--- src/rtl/manchester_tx.sv ---
// manchester_tx: serialises a DATA_W-bit word onto a single line using one of
// four line codes (IEEE Manchester, Thomas Manchester, differential
// Manchester, NRZ). One clk period is one half-bit on the line.
//
// state | meaning
// IDLE  | line parked at IDLE_LVL, ready for a word
// SEND  | shifting out a word, half selects first/second half of current bit
module manchester_tx #(
  parameter int DATA_W    = 8,
  parameter int MSB_FIRST = 1,
  parameter int IDLE_LVL  = 0
) (
  input  logic              clk,
  input  logic              rst_n,
  input  logic [1:0]        mode,
  input  logic [DATA_W-1:0] in_data,
  input  logic              in_valid,
  output logic              in_ready,
  output logic              man_out,
  output logic              busy,
  output logic              word_done
);

  localparam int   CNT_W    = $clog2(DATA_W);
  localparam logic IDLE_BIT = (IDLE_LVL != 0);

  typedef enum logic [1:0] {
    IDLE = 2'd0,
    SEND = 2'd1
  } state_t;

  state_t            state;
  logic              half;
  logic [CNT_W-1:0]  cnt;
  logic [DATA_W-1:0] shreg;
  logic [1:0]        mode_q;

  logic              accept;
  logic              in_bit;
  logic              cur_bit;
  logic              next_bit;
  logic              last_bit;
  logic [DATA_W-1:0] shreg_shifted;

  // First-half level of a bit; prev is the line level just before the bit.
  function automatic logic first_level(input logic [1:0] m, input logic b,
                                       input logic prev);
    logic lvl;
    case (m)
      2'b00:   lvl = ~b;
      2'b01:   lvl = b;
      2'b10:   lvl = b ? prev : ~prev;
      default: lvl = b;
    endcase
    return lvl;
  endfunction

  // Second-half level of a bit; first is the level driven in its first half.
  function automatic logic second_level(input logic [1:0] m, input logic b,
                                        input logic first);
    logic lvl;
    case (m)
      2'b00:   lvl = b;
      2'b01:   lvl = ~b;
      2'b10:   lvl = ~first;
      default: lvl = b;
    endcase
    return lvl;
  endfunction

  // Bit selection and shift direction depend only on MSB_FIRST.
  always_comb begin
    accept   = in_valid & in_ready;
    last_bit = (cnt == '0);
    if (MSB_FIRST != 0) begin
      in_bit        = in_data[DATA_W-1];
      cur_bit       = shreg[DATA_W-1];
      next_bit      = shreg[DATA_W-2];
      shreg_shifted = {shreg[DATA_W-2:0], 1'b0};
    end else begin
      in_bit        = in_data[0];
      cur_bit       = shreg[0];
      next_bit      = shreg[1];
      shreg_shifted = {1'b0, shreg[DATA_W-1:1]};
    end
  end

  // Transmit FSM with registered line and handshake outputs. The bit counter
  // counts down from DATA_W-1; zero marks the last bit of the word.
  always_ff @(posedge clk or negedge rst_n) begin
    if (!rst_n) begin
      state     <= IDLE;
      half      <= 1'b0;
      cnt       <= '0;
      shreg     <= '0;
      mode_q    <= 2'b00;
      man_out   <= IDLE_BIT;
      busy      <= 1'b0;
      word_done <= 1'b0;
      in_ready  <= 1'b0;
    end else begin
      word_done <= 1'b0;
      case (state)
        IDLE: begin
          half <= 1'b0;
          if (accept) begin
            // Zero latency: the first half of the first bit goes out now.
            state    <= SEND;
            cnt      <= CNT_W'(DATA_W - 1);
            shreg    <= in_data;
            mode_q   <= mode;
            man_out  <= first_level(mode, in_bit, man_out);
            busy     <= 1'b1;
            in_ready <= 1'b0;
          end else begin
            man_out  <= IDLE_BIT;
            busy     <= 1'b0;
            in_ready <= 1'b1;
          end
        end
        SEND: begin
          if (!half) begin
            man_out  <= second_level(mode_q, cur_bit, man_out);
            half     <= 1'b1;
            in_ready <= last_bit;
          end else if (!last_bit) begin
            shreg    <= shreg_shifted;
            cnt      <= cnt - CNT_W'(1);
            half     <= 1'b0;
            man_out  <= first_level(mode_q, next_bit, man_out);
            in_ready <= 1'b0;
          end else begin
            word_done <= 1'b1;
            half      <= 1'b0;
            if (accept) begin
              // Back-to-back: previous level for differential mode is the
              // second half just driven, i.e. the current man_out.
              cnt      <= CNT_W'(DATA_W - 1);
              shreg    <= in_data;
              mode_q   <= mode;
              man_out  <= first_level(mode, in_bit, man_out);
              busy     <= 1'b1;
              in_ready <= 1'b0;
            end else begin
              state    <= IDLE;
              cnt      <= '0;
              man_out  <= IDLE_BIT;
              busy     <= 1'b0;
              in_ready <= 1'b1;
            end
          end
        end
        default: begin
          state    <= IDLE;
          half     <= 1'b0;
          cnt      <= '0;
          man_out  <= IDLE_BIT;
          busy     <= 1'b0;
          in_ready <= 1'b1;
        end
      endcase
    end
  end

endmodule

--- config.mk ---
export PLATFORM = ihp-sg13g2
export DESIGN_NAME = manchester_tx
export DESIGN_NICKNAME = d
export VERILOG_FILES = /design/src/rtl/manchester_tx.sv
export SDC_FILE = /design/constraint.sdc
export NUM_CORES = 1
export LEC_CHECK = 0
export BUFFER_PORTS_ARGS = -buffer_cell sg13g2_buf_2
export CAP_MARGIN = 10
export CORE_AREA = 24 24 87 90
export DETAILED_ROUTE_END_ITERATION = 10
export DIE_AREA = 0 0 111 114
export HOLD_SLACK_MARGIN = 0.02
export SKIP_LAST_GASP = 1
export SYNTH_ARGS = -nofsm -noshare
export SYNTH_HDL_FRONTEND = slang
export SYNTH_SLANG_ARGS = --single-unit
--- constraint.sdc ---
create_clock -name clk -period 1 [get_ports clk]
set_clock_uncertainty 0.05 [all_clocks]
set_input_delay 0.1 -clock clk [delete_from_list [all_inputs] [get_ports clk]]
set_output_delay 0.1 -clock clk [all_outputs]
set_load 0.1 [all_outputs]
==> flow_summary_export.csv, run 1 <==
group,metric,value,unit
outcome,run_status,"finished, final reports clean",
synth,synth.distinct_cells,28,
job,cap_violations,0,
route,ant_nets,0,
floorplan,fp.dieH,114,um
cts,root_buffer,"buf_2",
route,wl_per_cell,23.01,um
route,drt_iter0_markers,37,
setup_path,cp-start-kind,"register",
sta,finalSetupViolCount,0,
global_route,first_global_vias,770,
route,detail_route.wirelength,3.037,mm
global_route,track_usage,3.566,%
finish,antenna_cells,0,
synth,synth-seq-cells,19,
placement,hpwlAfterDp,2.306,mm
sta,hold_viol,0,
cts,clk_pin_slew,0.06,ns
synth,synth_top_area_share,56.20,%
sta,post-route-period-util,97.41,%
synth,yosysSeqAreaShare,56.20,%
sta,tightestPinTransition,0.2295,ns
sta,rsz0062_at_grt,"true",
setup_path,cp.arrival,1.01,ns
floorplan,core,0.003803,mm2
finish,regArea,938.0,um2
synth,syn_nets,105,
cts,cts.sinks,19,
cts,cts_made_buffers,5,
min_path,hp-class,"in -> reg",
sta,fmaxAchievable,1027,MHz
placement,port-buffer-count,16,
sta,slew_viol_final,0,
synth,syn_inst,92,
pwr,p_per_area,1563,mW/mm2
placement,placed_area,0.001885,mm2
synth,synth_ff_type,"dfrbpq_1",
route,drc,0,
global_route,grt_pass1_wl,4.788,mm
floorplan,die_area,0.01265,mm2
global_route,antenna_found_initial,0,
setup_path,critical_path.max_fanout,6,
synth,syn_avg_cell_area,18.01,um2
floorplan,die_w,111,um
floorplan,rows,16,
sta,whs,0.05242,ns
finish,drive_gt1_share,31.06,%
synth,synth_top_area_cell,"dfrbpq_1",
synth,synth.area.top_cells,"dfrbpq_1 (56%), a22oi_1 (6.6%), o21ai_1 (6.0%)",
placement,place.gp.congestion,0.4825,
route,via_per_inst,5.864,
finish,n_fill_cell,247,
finish,final_area,0.002034,mm2
floorplan,tap_cells,0,
setup_path,critPathRequiredTime,1.03,ns
synth,ys_warn_count,1,
cts,clk_latency,0.20,ns
finish,fin_cells,132,
sta,slew_headroom,90.85,%
sta,fin_crit,0.9741,ns
finish,final_nets,145,
cts,htree_levels,2,
finish,multi_input_area,700.4,um2
floorplan,initial_core_util,43.56,%
global_route,grt_max_degree,9,
cts,cts_buffer_depth,2,
setup_path,crit_path_end_kind,"register",
route,drtPass1Iterations,4,
pwr,ir_drop,7.248,mV
setup_path,crit_type,"reg -> reg",
synth,synth_area,0.001657,mm2
route,vias,774,
sta,drv_fanout,0,
finish,flow.area_growth_from_synthesis,22.78,%
cts,cts_tree,"done",
placement,dp_cells,118,
global_route,overflow,0,
floorplan,io-pin-count,17,
pwr,cellLeakagePower,0.1143,uW
-- per-stage QoR --
stage          total power, uW  setup WS (ns)   TNS, ns  util, %
3_3_place_gp              2799        0.06345         0    49.57
5_1_grt                   3370       -0.01929  -0.07388    53.48
6_report                  3179        0.02593         0    53.48
2_1_floorplan             2476        0.05010         0        -
4_1_cts                   3114       0.002821         0    51.57
3_5_place_dp              2832       0.008582         0    49.57
-- cells by family (layout without fill, tap and decap cells) --
group,after synthesis,in the layout,share of synthesized area (%)
xor gates and xnor gates,4,4,3.506
buffers and inverters,6,46,3.068
DFF,19,19,56.20
and+or+nand+nor,32,32,17.53
AOI/OAI and AO/OA,30,30,18.60
muxes,1,1,1.096
-- repair_timing --
| action | 4_1_cts | 5_1_grt |
|---|---|---|
| pin swaps | 1 | 5 |
| hold buffers | 1 | 0 |
| endpoints found under the setup margin | 2 | 10 |
| endpoints found under the hold margin | 1 | 0 |
| setup buffers | 0 | 6 |
| gates resized for setup | 1 | 9 |
-- state kept, by name (all words and copies together), names as in the netlist --
signal,cells
busy,1
cnt,3
half,1
in_ready,1
man_out,1
mode_q,2
shreg,8
state,1
word_done,1
-- critical path, cell delays in order (launching register included) --
cell and delay [ns]:
dfrbpq_2 0.20, nor3_2 0.11, buf_2 0.11, nand2_2 0.06, a21oi_2 0.14, mux2_1 0.19
-- power breakdown --
group	switching [uW]	internal (uW)	total, uW
clock network	167	113	280
logic	758	502	1260
registers	146	1490	1640
total	1070	2110	3180
-- synth_stat cells (2+ instances only) --
master,number
a21o_1,2
o21ai_1,11
nor2b_1,2
nor2_1,3
xnor2_1,2
nand3_1,3
dfrbpq_1,19
nand2_1,10
buf_2,2
nand2b_1,4
a21oi_1,5
inv_1,2
and2_1,2
a22oi_1,10
xor2_1,2
-- path summary, 6_finish.rpt --
| path | start | depth (start not counted) | end | slack (ns) |
|---|---|---|---|---|
| min in group asynchronous | rst_n | 1 | shreg[0] | 0.06 |
| max in group asynchronous | rst_n | 2 | mode_q[1] | 0.54 |
| max reg2reg | cnt[0] | 5 | mode_q[0] | 0.03 |
| max | cnt[0] | 5 | mode_q[0] | 0.03 |
| min reg2reg | shreg[4] | 2 | shreg[4] | 0.24 |
| min | mode[0] | 2 | mode_q[0] | 0.05 |
-- metal layers --
metal / GRT usage (%) / routed length (um) / vias up
Metal2: 9.680 / 1704 / 343
Metal1: - / - / 421
Metal4: 0 / 41 / 0
Metal3: 5.200 / 1291 / 10
Metal5: 0 / 0 / -
-- cell usage in the layout, fill, tap and decap left out, types with 2 or more instances in the layout --
cell      netlist  layout
buf_1           0      17
a21o_1          2       2
and2_1          2       2
nand2_2         1       8
buf_2           2      23
a21oi_1         5       5
nand2b_1        4       4
inv_1           2       3
dfrbpq_2        0       4
xnor2_1         2       2
o21ai_1        11      11
dfrbpq_1       19      15
nor2b_1         2       2
xor2_1          2       2
nor2_1          3       3
a22oi_1        10      10
nand3_1         3       3
nand2_1        10       3
-- final cells by class --
type                       count  area share [%]
clock inverter                 1          0.2676
sequential                    19           46.12
timing repair buffer          36           15.70
multi-input combinational     67           34.43
inverter                       3          0.8921
clock buffer                   6           2.587
No activity file was read; power rests on OpenSTA's default activity.
==> inputs of run 2 (changes only) <==
- ABC_AREA: unset -> 1
- PLACE_DENSITY: unset -> 0.69
==> run 2 against run 1 <==
Effect of this change:
- routed wire length rose by 18%
- highest routed layer is now Metal5
- largest cell class unchanged
- the flow now finishes with violations (setup timing)
- area after synthesis rose by 11%
- utilization grew 5.3 points
- largest power group unchanged
==> flow_summary_export.csv, run 2 <==
group,metric,value,unit
outcome,run_status,"complete, but fails checks",
outcome,failed_checks,"setup timing",
placement,place.gp.congestion,0.4825,
sta,fin_ws,-0.005306,ns
global_route,antenna_found_initial,0,
setup_path,crit_chain,"nor2_2, nand2_2, nand2_2, buf_8, nor2_2, nand2_1, nand2_1, nor2_2, nor2b_1",
synth,synth_top_area_share,50.59,%
route,wl_metal2,2.052,mm
job,cap_violations,0,
setup_path,crit_buf_inv,1,
finish,final_util,58.78,%
floorplan,die_area,0.01265,mm2
cts,cts_made_buffers,5,
placement,port-buffer-count,16,
sta,fin_crit,1.005,ns
sta,post-route-period-util,100.5,%
setup_path,r2r_setup_slack,-0.005,ns
finish,final_nets,183,
pwr,ir_drop,18.60,mV
finish,drive_gt1_share,29.24,%
cts,cts.sinks,19,
floorplan,initial_core_util,48.38,%
synth,ys_warn_count,1,
sta,finalSetupViolCount,1,
placement,placed_area,0.002027,mm2
route,drt_iter0_markers,47,
setup_path,critical_path.max_fanout,6,
cts,htree_levels,2,
floorplan,die_w,111,um
route,wl_metal3,1.396,mm
cts,root_buffer,"buf_2",
sta,rsz0062_at_grt,"true",
synth,syn_inst,129,
synth,synth_top_area_cell,"dfrbpq_1",
finish,largest_reg_flops,8,
floorplan,rows,16,
finish,mostFrequentLayoutCells,"nand2_1 (36), buf_2 (23), buf_1 (17)",
floorplan,fp.dieH,114,um
synth,yosys.cell_count.top_type,"nand2_1",
setup_path,cp-start-kind,"register",
route,ant_nets,0,
pwr,p_per_area,1535,mW/mm2
sta,tightestPinTransition,0.2180,ns
global_route,grt_max_degree,9,
finish,antenna_cells,0,
synth,synth.distinct_cells,18,
cts,clk_latency,0.19,ns
setup_path,crit_top_cell,"nor2_2",
global_route,first_global_vias,898,
synth,yosys-top-cells-count,"nand2_1 (39), dfrbpq_1 (19), inv_1 (15), nand3_1 (12), o21ai_1 (12)",
finish,final_common_cell,"nand2_1",
cts,cts_tree,"done",
setup_path,cp.arrival,1.01,ns
cts,clk_pin_slew,0.06,ns
sta,slew_viol_final,0,
placement,hpwlAfterDp,2.673,mm
synth,synth_ff_type,"dfrbpq_1",
setup_path,critical_path.top_delay_family,"simple AND/OR/NAND/NOR gates",
pwr,cellLeakagePower,0.1075,uW
setup_path,critPathRequiredTime,1.01,ns
route,detail_route.wirelength,3.572,mm
synth,syn_nets,142,
min_path,hp-class,"in -> reg",
route,dr_wl_metal4,117,um
synth,synth.area.top_cells,"dfrbpq_1 (51%), nand2_1 (15%), nand3_1 (5.9%)",
cts,cts_buffer_depth,2,
finish,fin_cells,171,
placement,dp_cells,152,
synth,syn_avg_cell_area,14.26,um2
finish,reg_top3,"shreg: 8 flops, cnt: 3 flops, mode_q: 2 flops",
finish,flow.area_growth_from_synthesis,21.50,%
sta,fmaxAchievable,994.7,MHz
sta,slew_headroom,91.31,%
setup_path,crit_path_top_delay_cell,"dfrbpq_2",
route,drc,0,
sta,drv_fanout,0,
setup_path,crit_path_end_kind,"register",
route,drtPass1Iterations,4,
setup_path,max_stage_delay,0.20,ns
route,wl_per_cell,20.89,um
setup_path,crit_type,"reg -> reg",
sta,hold_viol,0,
route,vias,929,
global_route,overflow,0,
synth,yosysSeqAreaShare,50.59,%
synth,synth-seq-cells,19,
finish,top_register,"shreg",
synth,synth_area,0.001840,mm2
global_route,track_usage,3.993,%
floorplan,tap_cells,0,
floorplan,core,0.003803,mm2
finish,final_area,0.002235,mm2
global_route,grt_pass1_wl,5.385,mm
route,via_per_inst,5.433,
floorplan,io-pin-count,17,
-- run 2: changes by cell type in the layout (fill, tap and decap cells not counted), sizes merged, moves of 5 or more --
cell | before | now
inv | 4 | 20
nand2 | 11 | 44
a22oi | 10 | 0
nand3 | 3 | 12
nor2 | 4 | 9
-- run 2: cells by family (layout without fill, tap and decap cells) --
family | after synthesis | in the layout | synth area share [%]
AO/OA/AOI/OAI | 16 | 16 | 8.481
flip-flops | 19 | 19 | 50.59
buffers and inverters | 20 | 62 | 7.890
AND/OR/NAND/NOR | 73 | 73 | 32.25
XOR/XNOR | 1 | 1 | 0.7890
-- run 2: power by group --
part,internal [uW],switching [uW],total [uW]
combinational,554,957,1510
clock,125,169,294
sequential,1500,131,1630
-- run 2: repair_timing --
action | 4_1_cts | 5_1_grt
resized for setup | 4 | 11
hold buffers | 0 | 0
pin swaps | 0 | 2
gates cloned | 0 | 0
setup buffers | 0 | 11
endpoints found under the setup margin | 6 | 12
-- run 2: worst min-delay path: stages --
cell and delay [ns]:
buf_2 0.06, nand2_1 0.04, o21ai_1 0.04
-- run 2: layout make-up --
class | instances | area [um2]
Fill cell | 218 | 1568
Timing Repair Buffer | 35 | 319.3
Clock inverter | 1 | 5.443
Sequential cell | 19 | 939.9
Inverter | 19 | 123.4
Multi-Input combinational cell | 90 | 787.5
Clock buffer | 7 | 59.88
-- run 2: path summary, 6_finish.rpt --
path                          from         to  cells past startpoint
max                         cnt[0]    man_out                      9
min                        mode[1]  mode_q[1]                      3
max reg2reg                 cnt[0]    man_out                      9
min reg2reg                   half  word_done                      2
max in group asynchronous    rst_n     cnt[1]                      2
min in group asynchronous    rst_n   shreg[3]                      1
-- run 2: metrics by stage --
stage | power, uW | hold WS (ns) | setup TNS [ns] | worst slack [ns]
after floorplan | 2603 | 0.1470 | -0.02996 | -0.02996
after global placement | 2840 | 0.2240 | 0 | 0.05169
after detailed placement | 2896 | 0.2282 | -0.04436 | -0.04436
after CTS | 3209 | 0.02867 | -0.004691 | -0.003461
after global routing | 3643 | 0.02330 | -0.4970 | -0.1119
final | 3431 | 0.03445 | -0.005306 | -0.005306
-- run 2: layer usage --
layer   vias up  global-route usage (%)  share of wire, %
Metal3       20                   5.797                39
Metal1      500                       -                 -
Metal5        -                       0              0.20
Metal2      407                   10.76                57
Metal4        2                  0.1157               3.3
==> inputs of run 3 (changes only) <==
- PLACE_DENSITY: 0.69 -> 0.72
- clock period: 1 -> 0.9 ns (I/O delays scaled with it)
==> run 3 against run 2 <==
Effect of this change:
- the run still ends with setup timing unresolved
- total power rose by 16%
- via count fell by 1.4%
- flip-flop and latch count did not move
- combinational power rose by 24%
- global-route usage barely moved
- critical path depth fell by 1
- sequential power rose by 11%
- sequential share of layout area fell by 3.1 points
- final cell count rose by 5.8%
- design area rose by 8.0%
- largest cell class unchanged
- largest power group is now combinational cells
==> flow_summary_export.csv, run 3 (synthesis results as in run 2) <==
group,metric,value,unit
setup_path,crit_chain,"inv_4, nand2_2, nand2_2, buf_8, buf_8, o21ai_1, nand2_1, nand2_1",
setup_path,cp.arrival,0.98,ns
cts,cts_made_buffers,5,
sta,slew_viol_final,0,
setup_path,max_stage_delay,0.21,ns
sta,hold_viol,0,
pwr,ir_drop,16.74,mV
finish,flow.area_growth_from_synthesis,31.26,%
floorplan,rows,16,
finish,mostFrequentLayoutCells,"nand2_1 (31), buf_2 (26), buf_1 (17)",
setup_path,rr_endpoint,"shreg[6]",
route,detail_route.wirelength,3.349,mm
setup_path,cp-start-kind,"register",
route,vias,916,
route,wl_per_cell,18.50,um
route,dr_wl_metal4,123,um
cts,clk_latency,0.19,ns
setup_path,crit_path_top_delay_cell,"dfrbpq_2",
placement,port-buffer-count,16,
route,drtPass1Iterations,4,
outcome,run_status,"complete, but fails checks",
floorplan,core,0.003803,mm2
setup_path,r2r.worst_path.cells,8,
route,drt_iter0_markers,44,
cts,cts_buffer_depth,2,
global_route,track_usage,3.961,%
route,wl_metal2,1.853,mm
sta,post-route-period-util,105.8,%
cts,root_buffer,"buf_2",
sta,fin_tns_setup,-0.3514,ns
job,cap_violations,0,
floorplan,die_w,111,um
finish,final_util,63.50,%
min_path,hp-class,"in -> reg",
cts,htree_levels,2,
sta,fin_crit,0.9518,ns
route,via_per_inst,5.061,
route,wl_metal3,1.372,mm
cts,cts.sinks,19,
min_path,hp-start,"in_valid",
min_path,hold_depth,3,
finish,final_common_cell,"nand2_1",
floorplan,die_area,0.01265,mm2
setup_path,critPathRequiredTime,0.93,ns
finish,final_nets,194,
route,drc,0,
floorplan,io-pin-count,17,
setup_path,crit_path_end_kind,"register",
min_path,holdPathEnd,"state[0]",
floorplan,fp.dieH,114,um
sta,finalSetupViolCount,13,
sta,whs,0.06853,ns
sta,drv_fanout,0,
sta,rsz0062_at_grt,"true",
finish,reg_top3,"shreg: 8 flops, cnt: 3 flops, mode_q: 2 flops",
outcome,failed_checks,"setup timing",
placement,hpwlAfterDp,2.555,mm
route,ant_nets,0,
finish,drive_gt1_share,33.70,%
placement,placed_area,0.002105,mm2
global_route,grt_pass1_wl,5.335,mm
setup_path,r2r_setup_slack,-0.05,ns
global_route,overflow,0,
cts,clk_pin_slew,0.06,ns
global_route,grt_max_degree,9,
sta,fin_ws,-0.05183,ns
pwr,cellLeakagePower,0.09971,uW
finish,final_area,0.002415,mm2
global_route,first_global_vias,943,
placement,place.gp.congestion,0.4942,
pwr,p_per_area,1652,mW/mm2
finish,top_register,"shreg",
floorplan,tap_cells,0,
finish,largest_reg_flops,8,
global_route,antenna_found_initial,0,
floorplan,initial_core_util,48.38,%
sta,slew_headroom,91.21,%
sta,tightestPinTransition,0.2203,ns
cts,cts_tree,"done",
setup_path,critical_path.max_fanout,8,
finish,antenna_cells,0,
setup_path,reg2reg_from,"cnt[2]",
sta,fmaxAchievable,1051,MHz
setup_path,crit_type,"reg -> reg",
## run 3: worst max path at each step
stage	startpoint	to	cells past startpoint
2_1_floorplan	in_ready	man_out	8
3_3_place_gp	cnt[0]	man_out	8
3_5_place_dp	cnt[0]	man_out	8
4_1_cts	cnt[0]	mode_q[0]	7
5_1_grt	cnt[0]	mode_q[0]	7
6_report	cnt[2]	shreg[6]	8
## run 3: layer usage
metal | vias up | share of wire [%] | global-route usage (%)
Metal5 | - | 0 | 0
Metal4 | 0 | 3.7 | 0.2314
Metal3 | 18 | 41 | 5.911
Metal2 | 375 | 55 | 10.34
Metal1 | 523 | - | -
## run 3: area by class of cell
class	count	area [um2]
fill	211	1388
clock inverter	1	5.443
timing repair buffer	46	489.9
clock buffer	6	52.62
sequential	19	939.9
multi-input combinational	90	802.0
inverter	19	125.2
## run 3: through the flow
stage	worst slack, ns	total power [uW]	instances
2_1_floorplan	-0.1295	2933	129
3_3_place_gp	-0.03994	3303	157
3_5_place_dp	-0.07720	3348	157
4_1_cts	-0.05877	3773	174
5_1_grt	-0.1340	4254	181
6_report	-0.05183	3990	181
## run 3: power by group
part | internal [uW] | switching (uW)
logic | 802 | 1070
clock network | 126 | 176
registers | 1660 | 150
total | 2590 | 1400
## run 3: timing repair
| item | CTS | global route |
|---|---|---|
| hold endpoints to repair | 2 | 4 |
| gates resized for setup | 7 | 10 |
| endpoints found under the setup margin | 16 | 16 |
| cloned | 0 | 0 |
| setup buffers | 8 | 5 |
| pin swaps | 3 | 6 |
| hold buffers | 2 | 2 |
## run 3: critical path, delay by kind of cell, from the launching register on
kind / cells / cell delay, ns
buffers and inverters: 3 / 0.22
AND/OR/NAND/NOR: 4 / 0.27
flip-flops: 1 / 0.21
AO/OA/AOI/OAI: 1 / 0.09
